## config.mk

```make
export PLATFORM = asap7
export DESIGN_NAME = button_conditioner
export DESIGN_NICKNAME = d
export VERILOG_FILES = /design/src/rtl/ae_util_pkg.sv /design/src/rtl/button_chan.sv /design/src/rtl/button_conditioner.sv
export SDC_FILE = /design/constraint.sdc
export NUM_CORES = 1
export LEC_CHECK = 0
export ABC_AREA = 0
export BUFFER_PORTS_ARGS = -buffer_cell BUFx2_ASAP7_75t_R
export CAP_MARGIN = 10
export CORE_MARGIN = 3
export CORE_UTILIZATION = 65
export CORNER = BC
export DETAILED_ROUTE_END_ITERATION = 8
export PLACE_DENSITY = 0.86
export SLEW_MARGIN = 25
export SYNTH_ARGS = -nofsm -noshare
export SYNTH_HDL_FRONTEND = slang
export SYNTH_SLANG_ARGS = --single-unit
export TNS_END_PERCENT = 10
```

## constraint.sdc

```tcl
# times in ps, capacitances in fF
create_clock -name clk -period 360 [get_ports clk]
set_input_delay 54 -clock clk [delete_from_list [all_inputs] [get_ports clk]]
set_output_delay 54 -clock clk [all_outputs]
set_load 2 [all_outputs]
```

## src/rtl/ae_util_pkg.sv

```systemverilog
// Shared helpers for counter sizing and tick-divider derivation.
//   cnt_width(term) : bits needed for a counter that must hold 'term' without wrapping
//   tick_term(div)  : terminal count of a divider that fires once every 'div' clocks
package ae_util_pkg;

  function automatic int unsigned cnt_width(input int unsigned term);
    return 32'($clog2(term)) + 32'd1;
  endfunction

  function automatic int unsigned tick_term(input int unsigned div);
    return div - 32'd1;
  endfunction

endpackage

```

## src/rtl/button_chan.sv

```systemverilog
// One switch/button channel: 2-flop synchroniser, tick-based debounce,
// edge pulses and long-press detection.
//   clk, rstb  : clock, synchronous active-low reset
//   tick       : shared debounce tick, one clk wide
//   in         : raw asynchronous level
//   out        : debounced level
//   rise/fall  : one-clk pulses on out edges
//   long_press : one-clk pulse when out has been high C_LONG_TICKS ticks
//   long_held  : level from long_press until out falls
module button_chan
  import ae_util_pkg::*;
#(
  parameter int unsigned C_DEB_TICKS  = 10,
  parameter int unsigned C_LONG_TICKS = 1000,
  parameter bit          C_ACTIVE_LOW = 1'b0
) (
  input  logic clk,
  input  logic rstb,
  input  logic tick,
  input  logic in,
  output logic out,
  output logic rise,
  output logic fall,
  output logic long_press,
  output logic long_held
);

  localparam int unsigned DEB_W  = cnt_width(C_DEB_TICKS - 1);
  localparam int unsigned HOLD_W = cnt_width(C_LONG_TICKS);

  logic              s1_q, s1_d;
  logic              s2_q, s2_d;
  logic              out_q, out_d;
  logic              rise_q, rise_d;
  logic              fall_q, fall_d;
  logic              lp_q, lp_d;
  logic              held_q, held_d;
  logic [DEB_W-1:0]  deb_q, deb_d;
  logic [HOLD_W-1:0] hold_q, hold_d;

  // State registers
  always_ff @(posedge clk) begin
    if (!rstb) begin
      s1_q   <= 1'b0;
      s2_q   <= 1'b0;
      out_q  <= 1'b0;
      rise_q <= 1'b0;
      fall_q <= 1'b0;
      lp_q   <= 1'b0;
      held_q <= 1'b0;
      deb_q  <= '0;
      hold_q <= '0;
    end else begin
      s1_q   <= s1_d;
      s2_q   <= s2_d;
      out_q  <= out_d;
      rise_q <= rise_d;
      fall_q <= fall_d;
      lp_q   <= lp_d;
      held_q <= held_d;
      deb_q  <= deb_d;
      hold_q <= hold_d;
    end
  end

  // Next-state logic
  always_comb begin
    s1_d   = in ^ C_ACTIVE_LOW;
    s2_d   = s1_q;
    out_d  = out_q;
    deb_d  = deb_q;
    hold_d = hold_q;
    lp_d   = 1'b0;

    // Any agreement, even for a single clk, restarts the debounce count
    if (s2_q == out_q) begin
      deb_d = '0;
    end else if (tick) begin
      if (deb_q == DEB_W'(C_DEB_TICKS - 1)) begin
        out_d = s2_q;
        deb_d = '0;
      end else begin
        deb_d = deb_q + DEB_W'(1);
      end
    end

    rise_d = out_d & ~out_q;
    fall_d = ~out_d & out_q;

    // Hold counter saturates, so long_press can fire only once per press
    if (!out_q) begin
      hold_d = '0;
    end else if (tick && (hold_q != HOLD_W'(C_LONG_TICKS))) begin
      hold_d = hold_q + HOLD_W'(1);
      lp_d   = (hold_q == HOLD_W'(C_LONG_TICKS - 1));
    end

    if (fall_d) begin
      held_d = 1'b0;
    end else if (lp_d) begin
      held_d = 1'b1;
    end else begin
      held_d = held_q;
    end
  end

  assign out        = out_q;
  assign rise       = rise_q;
  assign fall       = fall_q;
  assign long_press = lp_q;
  assign long_held  = held_q;

endmodule

```

## src/rtl/button_conditioner.sv

```systemverilog
// Multi-channel switch/button conditioner: shared debounce tick generator
// feeding C_CHANNELS independent button_chan instances.
//   clk, rstb  : clock, synchronous active-low reset
//   in         : raw asynchronous levels
//   out        : debounced levels
//   rise/fall  : one-clk edge pulses per channel
//   long_press : one-clk pulse per channel after C_LONG_TICKS ticks high
//   long_held  : level per channel from long_press until out falls
module button_conditioner
  import ae_util_pkg::*;
#(
  parameter int unsigned C_CHANNELS   = 4,
  parameter int unsigned C_TICK_DIV   = 100_000,
  parameter int unsigned C_DEB_TICKS  = 10,
  parameter int unsigned C_LONG_TICKS = 1000,
  parameter bit          C_ACTIVE_LOW = 1'b0
) (
  input  logic                  clk,
  input  logic                  rstb,
  input  logic [C_CHANNELS-1:0] in,
  output logic [C_CHANNELS-1:0] out,
  output logic [C_CHANNELS-1:0] rise,
  output logic [C_CHANNELS-1:0] fall,
  output logic [C_CHANNELS-1:0] long_press,
  output logic [C_CHANNELS-1:0] long_held
);

  localparam int unsigned TICK_TERM = tick_term(C_TICK_DIV);
  localparam int unsigned TICK_W    = cnt_width(TICK_TERM);

  logic [TICK_W-1:0] tick_cnt_q, tick_cnt_d;
  logic              tick_c;

  // Tick divider state
  always_ff @(posedge clk) begin
    if (!rstb) begin
      tick_cnt_q <= '0;
    end else begin
      tick_cnt_q <= tick_cnt_d;
    end
  end

  // Tick is decoded from the terminal count, so the first one lands on
  // the C_TICK_DIV-th clk after reset release
  always_comb begin
    tick_c     = (tick_cnt_q == TICK_W'(TICK_TERM));
    tick_cnt_d = tick_c ? '0 : (tick_cnt_q + TICK_W'(1));
  end

  for (genvar g = 0; g < int'(C_CHANNELS); g++) begin : g_chan
    button_chan #(
      .C_DEB_TICKS (C_DEB_TICKS),
      .C_LONG_TICKS(C_LONG_TICKS),
      .C_ACTIVE_LOW(C_ACTIVE_LOW)
    ) u_chan (
      .clk       (clk),
      .rstb      (rstb),
      .tick      (tick_c),
      .in        (in[g]),
      .out       (out[g]),
      .rise      (rise[g]),
      .fall      (fall[g]),
      .long_press(long_press[g]),
      .long_held (long_held[g])
    );
  end

endmodule

```

==> key figures, run 1 <==
Die
  • Top Ports: 26
  • FP Rows: 38
  • Die footprint: about 280 µm²
  • Initial core utilization: between 60% and 70%
  • Core area: 109 µm²
  • DIE WIDTH: about 17 µm
  • Die H: 16.7 µm

Setup path
  • Crit path DAT: 336 ps
  • Flop2flop setup slack: approximately 68 ps
  • Worst-path maximum fanout: 33
  • RR Startpoint: tick_cnt_q[0]
  • Crit Path Class: reg -> reg
  • Reg2reg path depth: 5
  • Crit. End Element: flop
  • Critical R2R Capture: g_chan[3].u_chan.hold_q[6]
  • Worst Path Required: 404 ps
  • Worst Setup Start Kind: flop

Drt
  • Final wirelength: approximately 1200 µm
  • Avg WL per Cell: 1.85 µm
  • Avg Vias per Cell: 7.23
  • First-pass DRT Iterations: 4
  • Initial DRC count: between 100 and 150
  • Remaining DRCs: 0
  • Final ANT Viol Nets: 0
  • Vias: 4581

Power and ir drop
  • Combinational power share: approximately 1.7%
  • NetSw: around 0.16 mW
  • Lkg Pwr: ~46 nW
  • Sequential Power Share: between 60% and 70%
  • Pint: about 0.57 mW
  • Max IR drop VDD: 0.00575 V
  • Clock Power Share: around a third
  • Pwr/cell area: 9520 mW/mm²
  • Switching Share: a little over a fifth

Synthesis
  • Sequential share of the synthesized area: 43.4%
  • Post-Synthesis Cells: between 500 and 600
  • Synth warn: 1
  • Syn Nets: about 570
  • Yosys reg bits: 110
  • Syn_area_per_cell: around 0.13 µm²
  • Mapped Area: 73.8 µm²
  • Netlist cell types: 30

Layout
  • Ratio of cells with drive above 1 in the final layout: about a quarter
  • Final std cells w/o fill: between 600 and 700
  • Post-layout nets: 559
  • Layout area overhead: 3.10%
  • Antenna diodes: 0

Timing
  • Minimum clock period: approximately 300 ps
  • Clk_skew: ~5.7 ps
  • Worst slew margin: a little under half
  • Worst setup slack after layout: 67.8 ps
  • Worst Tran Pin Value: roughly 170 ps
  • Max-slew violations: 0
  • Unrepaired setup endpoints after global routing: no
  • Fmax: 3.42 GHz
  • Setup violations, final: 0
  • Setup TNS: 0 ps
  • Hold Slack: roughly 9.6 ps
  • Final hold vios: 0
  • Fin crit share: 81.2%

Place
  • Final Wtd Congestion: between 0.5 and 0.6
  • Placed Cells: slightly above 600
  • Pre-CTS WS: ~70 ps
  • Port Buf Inserts: 25
  • DP Wirelength: between 800 and 900 µm

GRT
  • GRT Util Overall: approximately 5%
  • Overflow after GRT: 0
  • Vias in the first global route: between 4000 and 5000
  • Pin count of the biggest net entering global routing: 34
  • Global-route wire length before repair: around 1900 µm

Clocking
  • Post-CTS setup buffers: 0
  • Cts repair resizes: 0
  • CTS Buffer Depth: 2
  • CTS tree: done
  • Clk pin slew, worst setup/hold paths: between 30 and 40 ps
  • Worst-Skew Late Latency: 53 ps
  • CTS buffer count: 9
  • TritonCTS Sinks: 110
  • CTS root buffer: BUFx2
  • CTS H-tree depth: 3
  • Hold-fix buffer count after cts: 0

Flow run
  • Maxcap violations: 0

Run status
  • Status: complete, no violations

Worst hold path
  • Depth of the worst hold-timing path: 2
  • Worst Hold Path EP: g_chan[0].u_chan.s1_q
  • Hold Path Origin: in[0]
  • Min-Delay Path Class: in -> reg
## cells by family after synthesis
group | share of synthesized area, %
AND/OR/NAND/NOR | 32.8
buffers and inverters | 8.19
flip-flops | 43.4
AO/OA/AOI/OAI | 9.71
XOR/XNOR | 5.90
## layer usage
layer | vias to the layer above | wire length (µm) | global-route usage (%)
M2 | 2476 | 446 | 10.4
M7 | - | 0 | 0
M4 | 39 | 63 | 1.67
M3 | 177 | 635 | 11.1
M1 | 1889 | - | -
M5 | 0 | 27 | 1.12
M6 | 0 | 0 | 0
## layout make-up
cell class	count	area (µm²)
Multi-Input combinational cell	349	35.7
Fill cell	533	32.5
Sequential cell	110	32.1
Inverter	57	2.49
Tap cell	76	2.22
Timing Repair Buffer	26	1.97
Clock buffer	15	1.59
Clock inverter	1	0.0729
## Yosys cell counts
library cell / instances / area, µm²
AND2x2: 44 / 3.85
NOR3x1: 3 / 0.481
AOI21x1: 2 / 0.233
NOR2x1: 17 / 1.49
OR3x1: 34 / 2.97
BUFx3: 1 / 0.0875
BUFx2: 42 / 3.06
XOR2x2: 21 / 3.37
OAI21x1: 31 / 3.62
XNOR2x1: 2 / 0.350
AND5x1: 1 / 0.117
OR5x2: 1 / 0.131
NAND2x1: 29 / 2.54
OA21x2: 10 / 1.02
BUFx6f: 2 / 0.292
BUFx4f: 1 / 0.117
OR2x2: 11 / 0.962
AND3x1: 52 / 4.55
OR4x1: 35 / 3.57
AND3x2: 2 / 0.204
AO21x1: 6 / 0.525
AND4x1: 12 / 1.22
OA211x2: 11 / 1.28
XNOR2x2: 4 / 0.642
OR5x1: 17 / 1.98
AOI221x1: 1 / 0.204
INVx1: 57 / 2.49
AO221x1: 2 / 0.292
DFFHQNx1: 110 / 32.1
OR4x2: 1 / 0.117
## how the worst max path moves through the flow
stage	from	to
floorplan	tick_cnt_q[2]	g_chan[0].u_chan.deb_q[4]
global placement	tick_cnt_q[0]	g_chan[3].u_chan.hold_q[6]
detailed placement	tick_cnt_q[0]	g_chan[3].u_chan.hold_q[6]
CTS	tick_cnt_q[0]	g_chan[3].u_chan.hold_q[6]
global route	tick_cnt_q[0]	g_chan[3].u_chan.hold_q[6]
finish	tick_cnt_q[0]	g_chan[3].u_chan.hold_q[6]
## worst max-delay path, stage by stage, from the launching register on
cell and delay (ps):
DFFHQNx1 60, OR5x2 50, OR4x2 67, OR4x1 56
XOR2x2 32, AND2x2 14
## power groups by stage
stage | sequential, mW | clock, mW | combinational (mW)
2_1_floorplan | 0.480 | 0 | 0.0139
3_3_place_gp | 0.481 | 0 | 0.0123
3_5_place_dp | 0.482 | 0 | 0.0125
4_1_cts | 0.464 | 0.249 | 0.0126
5_1_grt | 0.464 | 0.262 | 0.0131
6_report | 0.464 | 0.248 | 0.0126
## registers in the layout, summed over array words and instances, names as in the netlist
| signal | flops |
|---|---|
| g_chan.u_chan.deb_q | 20 |
| g_chan.u_chan.fall | 4 |
| g_chan.u_chan.hold_q | 44 |
| g_chan.u_chan.long_held | 4 |
| g_chan.u_chan.long_press | 4 |
| g_chan.u_chan.out | 4 |
| g_chan.u_chan.rise | 4 |
| g_chan.u_chan.s1_q | 4 |
| g_chan.u_chan.s2_q | 4 |
| tick_cnt_q | 18 |
## placed cells by master (no fill, tap or decap), types with 21 or more instances in the layout
| master | count |
|---|---|
| OR3x1 | 34 |
| BUFx2 | 34 |
| AND3x1 | 52 |
| OR4x1 | 35 |
| INVx1 | 57 |
| XOR2x2 | 21 |
| OAI21x1 | 31 |
| DFFHQNx1 | 110 |
| NAND2x1 | 29 |
| AND2x2 | 44 |
## per-stage QoR
step / area (µm²) / util [%] / power (mW)
2_1_floorplan: 73.8 / - / 0.494
3_3_place_gp: 74.5 / 68.6 / 0.494
3_5_place_dp: 74.5 / 68.6 / 0.494
4_1_cts: 76.1 / 70.1 / 0.726
5_1_grt: 76.1 / 70.1 / 0.739
6_report: 76.1 / 70.1 / 0.725
Note: power is estimated with default switching activity, not from simulation.
==> run 2, diff against run 1 <==
--- a/config.mk
+++ b/config.mk
@@ -9,10 +9,10 @@
 export BUFFER_PORTS_ARGS = -buffer_cell BUFx2_ASAP7_75t_R
 export CAP_MARGIN = 10
 export CORE_MARGIN = 3
-export CORE_UTILIZATION = 65
+export CORE_UTILIZATION = 61
 export CORNER = BC
 export DETAILED_ROUTE_END_ITERATION = 8
-export PLACE_DENSITY = 0.86
+export PLACE_DENSITY = 0.81
 export SLEW_MARGIN = 25
 export SYNTH_ARGS = -nofsm -noshare
 export SYNTH_HDL_FRONTEND = slang
==> constraint.sdc (replaced) <==
# times in ps, capacitances in fF
create_clock -name clk -period 300 [get_ports clk]
set_input_delay 45 -clock clk [delete_from_list [all_inputs] [get_ports clk]]
set_output_delay 45 -clock clk [all_outputs]
set_load 2 [all_outputs]
==> run 2 against run 1 <==
Net effect:
- critical path depth up 1
- register-to-register slack lost 42 ps
- final cell count grew 1.3%
- die area grew 4.2%
- sequential share of layout area decreased by 0.41 points
- flip-flop and latch count is the same
- fmax grew 6.5%
- sequential power increased by 19%
- non-clock buffer count grew 8
- power increased by 21%
- worst setup slack got worse by 42 ps
- first-iteration DRC count increased by 0.82%
- critical path type unchanged
- largest power group unchanged
==> key figures, run 2 (synthesis results as in run 1) <==
Clocking
  • CTS Buffer Depth: 2 (unchanged)
  • Hold-fix buffer count after cts: 0 (unchanged)
  • TritonCTS Sinks: 110 (unchanged)
  • Cts repair resizes: 0 (unchanged)
  • CTS H-tree depth: 3 (unchanged)
  • Post-CTS setup buffers: 0 (unchanged)
  • Worst-Skew Late Latency: 50 ps (-3 ps)
  • CTS buffer count: 9 (unchanged)
  • Clk pin slew, worst setup/hold paths: 22 ps (-16 ps)
  • CTS tree: done
  • CTS root buffer: BUFx4

Drt
  • Avg WL per Cell: 1.87 µm (+0.94%)
  • Initial DRC count: 123 (+0.82%)
  • Remaining DRCs: 0 (unchanged)
  • Vias: 4648 (+1.5%)
  • Final wirelength: 1200 µm (+2.2%)
  • Final ANT Viol Nets: 0 (unchanged)
  • Avg Vias per Cell: 7.24 (+0.20%)
  • First-pass DRT Iterations: 2 (-2)

GRT
  • GR peak layer: M3
  • Grt M3 use: 10.7% (-0.46 points)
  • GRT Util Overall: 5.02% (-0.043 points)
  • Global-route wire length before repair: 1930 µm (-0.57%)
  • M2 usage: 10.5% (+0.13 points)
  • M4 capacity usage during global routing: 1.84% (+0.17 points)
  • Pin count of the biggest net entering global routing: 22 (-35%)
  • Vias in the first global route: 4298 (-1.5%)
  • Overflow after GRT: 0 (unchanged)

Layout
  • Post-layout util: 66.6% (-3.5 points)
  • Ratio of cells with drive above 1 in the final layout: 27.1% (+0.78 points)
  • Most flops, register: g_chan.u_chan.hold_q
  • Final std cells w/o fill: 642 (+1.3%)
  • Finished layout cell area: 76.9 µm² (+0.98%)
  • Post-layout nets: 567 (+1.4%)
  • Max reg flops: 44 (unchanged)
  • Commonest non-fill, non-tap cells in the layout: DFFHQNx1 (110), INVx1 (57), AND3x1 (52)
  • Antenna diodes: 0 (unchanged)
  • Layout area overhead: 4.11%
  • Commonest non-fill, non-tap cell in the layout: DFFHQNx1
  • Largest registers: g_chan.u_chan.hold_q: 44 flops, g_chan.u_chan.deb_q: 20 flops, tick_cnt_q: 18 flops

Setup path
  • Crit. End Element: flop
  • Worst-path maximum fanout: 15 (-55%)
  • Worst Setup Start Kind: flop
  • Worst Path Required: 342 ps (-62 ps)
  • Crit path DAT: 317 ps (-19 ps)
  • Crit Path Class: reg -> reg

Die
  • Initial core utilization: 64.0% (-4.0 points)
  • FP Rows: 39 (+2.6%)
  • Die footprint: 289 µm² (+4.2%)
  • Die H: 17.0 µm (+2.1%)
  • Top Ports: 26 (unchanged)
  • DIE WIDTH: 17.0 µm (+2.1%)
  • Core area: 115 µm² (+6.3%)

Timing
  • Clk_skew: 3.75 ps (-1.91 ps)
  • Setup violations, final: 0 (unchanged)
  • Worst slew margin: 66.8% (+21 points)
  • Fin crit share: 91.4% (+10 points)
  • Unrepaired setup endpoints after global routing: no
  • Worst Tran Pin Value: 106 ps (-68.7 ps)
  • Minimum clock period: 274 ps (-17.9 ps)
  • Worst setup slack after layout: 25.7 ps (-42.1 ps)
  • Max-slew violations: 0 (unchanged)
  • Final hold vios: 0 (unchanged)
  • Setup TNS: 0 ps (unchanged)
  • Hold Slack: 3.87 ps (-5.69 ps)
  • Fmax: 3.65 GHz (+6.5%)

Power and ir drop
  • Max IR drop VDD: 0.00840 V (+46%)
  • Final total power: 0.874 mW (+21%)
  • Pwr/cell area: 11400 mW/mm² (+20%)
  • Lkg Pwr: 47.0 nW (+2.4%)

Worst hold path
  • Min-Delay Path Class: in -> reg

Flow run
  • Maxcap violations: 0 (unchanged)

Place
  • Port Buf Inserts: 25 (unchanged)
  • DP Wirelength: 867 µm (+3.6%)
  • Pre-CTS WS: 26.5 ps (-43.8 ps)
  • Final Wtd Congestion: 0.534 (+0.55%)
  • Placed Cells: 628 (+1.6%)
  • Placement Cell Area: 75.2 µm² (+1.0%)

Run status
  • Status: complete, no violations
run 2: worst paths after layout:
path | to | cells past startpoint | slack (ps) | start
worst max-delay path | g_chan[0].u_chan.deb_q[4] | 6 | 26 | tick_cnt_q[2]
worst min-delay path | g_chan[0].u_chan.s1_q | 2 | 4 | in[0]
worst max register to register | g_chan[0].u_chan.deb_q[4] | 6 | 26 | tick_cnt_q[2]
worst min register to register | g_chan[2].u_chan.s2_q | 1 | 31 | g_chan[2].u_chan.s1_q
run 2: cell type report:
type / count / area [µm²]
Timing Repair Buffer: 34 / 2.67
Tap cell: 78 / 2.27
Fill cell: 574 / 38.5
Clock buffer: 14 / 1.65
Inverter: 57 / 2.49
Sequential cell: 110 / 32.1
Multi-Input combinational cell: 349 / 35.7
run 2: power by group:
| group | leakage [nW] | internal, mW | switching [mW] |
|---|---|---|---|
| sequential | 18.1 | 0.551 | 0.00252 |
| clock | 1.32 | 0.133 | 0.169 |
| combinational | 27.6 | 0.00829 | 0.0101 |
run 2: worst max-delay path, cell delays in order (launching register included):
cell and delay, ps:
DFFHQNx1 52, OR5x2 51, OR4x2 48, BUFx3 30, OR5x1 48, OAI21x1 13
AND3x2 21
run 2: metal layers:
layer / routed length (µm) / part of all wire [%]
M4: 74 / 6.2
M5: 27 / 2.3
M7: 0 / 0
M6: 0 / 0
M3: 617 / 52
M2: 479 / 40
==> run 3, diff against run 2 <==
--- a/config.mk
+++ b/config.mk
@@ -6,13 +6,14 @@
 export NUM_CORES = 1
 export LEC_CHECK = 0
 export ABC_AREA = 0
-export BUFFER_PORTS_ARGS = -buffer_cell BUFx2_ASAP7_75t_R
 export CAP_MARGIN = 10
 export CORE_MARGIN = 3
-export CORE_UTILIZATION = 61
+export CORE_UTILIZATION = 63
 export CORNER = BC
 export DETAILED_ROUTE_END_ITERATION = 8
+export DONT_BUFFER_PORTS = 1
 export PLACE_DENSITY = 0.81
+export RECOVER_POWER = 50
 export SLEW_MARGIN = 25
 export SYNTH_ARGS = -nofsm -noshare
 export SYNTH_HDL_FRONTEND = slang
==> run 3 against run 2 <==
Net effect:
- hold slack hardly changed
- sequential share of layout area rose by 0.51 points
- final cell count down 2.5%
- clock power up 15%
- power up 5.0%
- design area down 1.2%
- critical path type unchanged
==> key figures, run 3 (synthesis results as in run 1) <==
Timing
  • Worst slew margin: 66.4% (-0.36 points)
  • Setup TNS: 0 ps (unchanged)
  • Clk_skew: 4.26 ps (+0.510 ps)
  • Unrepaired setup endpoints after global routing: no
  • Minimum clock period: 281 ps (+6.68 ps)
  • Setup violations, final: 0 (unchanged)
  • Worst Tran Pin Value: 107 ps (+1.16 ps)
  • Fmax: 3.56 GHz (-2.4%)
  • Max-slew violations: 0 (unchanged)
  • Fin crit share: 93.7% (+2.2 points)
  • Final hold vios: 0 (unchanged)
  • Hold Slack: 3.91 ps (+0.0374 ps)

Setup path
  • Worst Setup Start Kind: flop
  • Worst Path Required: 344 ps (+2 ps)
  • Flop2flop setup slack: 19 ps (-7 ps)
  • RR Startpoint: tick_cnt_q[4]
  • Worst Setup SP: tick_cnt_q[4]
  • Crit Path Class: reg -> reg
  • Worst-path maximum fanout: 19 (+4)
  • Crit path DAT: 325 ps (+8 ps)
  • Crit. End Element: flop

Drt
  • First-pass DRT Iterations: 4 (+2)
  • Final wirelength: 1230 µm (+2.6%)
  • Avg Vias per Cell: 7.46 (+3.1%)
  • Final ANT Viol Nets: 0 (unchanged)
  • Vias: 4671 (+0.49%)
  • Avg WL per Cell: 1.96 µm (+5.2%)
  • Remaining DRCs: 0 (unchanged)
  • Initial DRC count: 179 (+46%)

Clocking
  • CTS H-tree depth: 3 (unchanged)
  • CTS tree: done
  • CTS root buffer: BUFx4
  • Cts repair resizes: 0 (unchanged)
  • TritonCTS Sinks: 110 (unchanged)
  • Clk pin slew, worst setup/hold paths: 23 ps (about the same)
  • Worst-Skew Late Latency: 51 ps (about the same)
  • Post-CTS setup buffers: 0 (unchanged)
  • CTS Buffer Depth: 2 (unchanged)
  • CTS buffer count: 9 (unchanged)

Layout
  • Sequential Area: 32.1 µm² (unchanged)
  • Post-layout nets: 549 (-3.2%)
  • Area of the multi-input gates: 35.7 µm² (about the same)
  • Antenna diodes: 0 (unchanged)
  • Max reg flops: 44 (unchanged)
  • Commonest non-fill, non-tap cell in the layout: DFFHQNx1
  • Fill count: 565 (-1.6%)
  • Ratio of cells with drive above 1 in the final layout: 24.8% (-2.3 points)
  • Most flops, register: g_chan.u_chan.hold_q
  • Layout area overhead: 2.84%
  • Commonest non-fill, non-tap cells in the layout: DFFHQNx1 (110), INVx1 (57), AND3x1 (52)
  • Largest registers: g_chan.u_chan.hold_q: 44 flops, g_chan.u_chan.deb_q: 20 flops, tick_cnt_q: 18 flops

GRT
  • GR peak layer: M2
  • M2 usage: 11.4% (+0.87 points)
  • Global-route wire length before repair: 1970 µm (+2.3%)
  • M4 capacity usage during global routing: 1.80% (-0.041 points)
  • GRT Util Overall: 5.26% (+0.24 points)
  • Grt M3 use: 11.2% (+0.50 points)
  • Pin count of the biggest net entering global routing: 20 (-9.1%)
  • Vias in the first global route: 4222 (-1.8%)
  • Overflow after GRT: 0 (unchanged)

Die
  • Die H: 16.8 µm (-1.0%)
  • DIE WIDTH: 16.8 µm (-1.0%)
  • Die footprint: 283 µm² (-2.1%)
  • Core area: 114 µm² (-1.5%)
  • Top Ports: 26 (unchanged)
  • Initial core utilization: 64.9% (+0.96 points)
  • FP Rows: 39 (unchanged)

Place
  • Port Buf Inserts: 0 (-100%)
  • DP Wirelength: 840 µm (-3.1%)
  • Final Wtd Congestion: 0.538 (+0.67%)

Power and ir drop
  • Final total power: 0.918 mW (+5.0%)
  • Pwr/cell area: 12100 mW/mm² (+6.3%)
  • Max IR drop VDD: 0.00712 V (-15%)
  • Lkg Pwr: 46.0 nW (-2.1%)

Run status
  • Status: complete, no violations

Worst hold path
  • Hold Path Origin: in[3]
  • Min-Delay Path Class: in -> reg

Flow run
  • Maxcap violations: 0 (unchanged)
[run 3: what timing repair did]
action                     CTS  global route
hold endpoints to repair    19             0
setup endpoints to repair    0             0
hold buffers                 8             0
[run 3: where the power goes]
group / internal, mW / leakage, nW / total, mW / switching [mW]
clock: 0.161 / 1.72 / 0.346 / 0.185
sequential: 0.551 / 18.1 / 0.553 / 0.00209
combinational: 0.00882 / 26.2 / 0.0189 / 0.0101
total: 0.721 / 46.0 / 0.918 / 0.197
[run 3: layer usage]
layer	up-vias	part of all wire (%)	wire, µm
M6	0	0	0
M3	238	53	652
M7	-	0	0
M1	1868	-	-
M2	2528	37	453
M5	0	1.9	23
M4	37	8.1	99
[run 3: through the flow]
step           utilization (%)  setup WS (ps)  instance area [µm²]  instances
2_1_floorplan                -           59.5                 73.8        562
3_3_place_gp              64.5           36.7                 73.3        602
3_5_place_dp              64.5           32.4                 73.3        602
4_1_cts                   66.8           34.8                 76.0        626
5_1_grt                   66.8           14.0                 75.9        626
6_report                  66.8           19.0                 75.9        626
[run 3: worst paths after layout]
path         cells past startpoint                   endpoint
min                              2      g_chan[3].u_chan.s1_q
max                              6  g_chan[0].u_chan.deb_q[4]
max reg2reg                      6  g_chan[0].u_chan.deb_q[4]
min reg2reg                      1      g_chan[3].u_chan.s2_q
[run 3: critical path: stages (launching register included)]
cell,delay [ps]
DFFHQNx1,48
OR5x2,50
OR4x1,58
BUFx6f,31
OR5x1,47
OAI21x1,12
AND3x2,21
[run 3: area by class of cell]
class / instances / share of cell area, %
multi-input cells: 349 / 47.0
well taps: 78 / 2.99
repair buffers: 16 / 1.75
clock buffers: 13 / 2.40
inverters: 57 / 3.28
clock inverters: 3 / 0.326
flip-flops and latches: 110 / 42.2
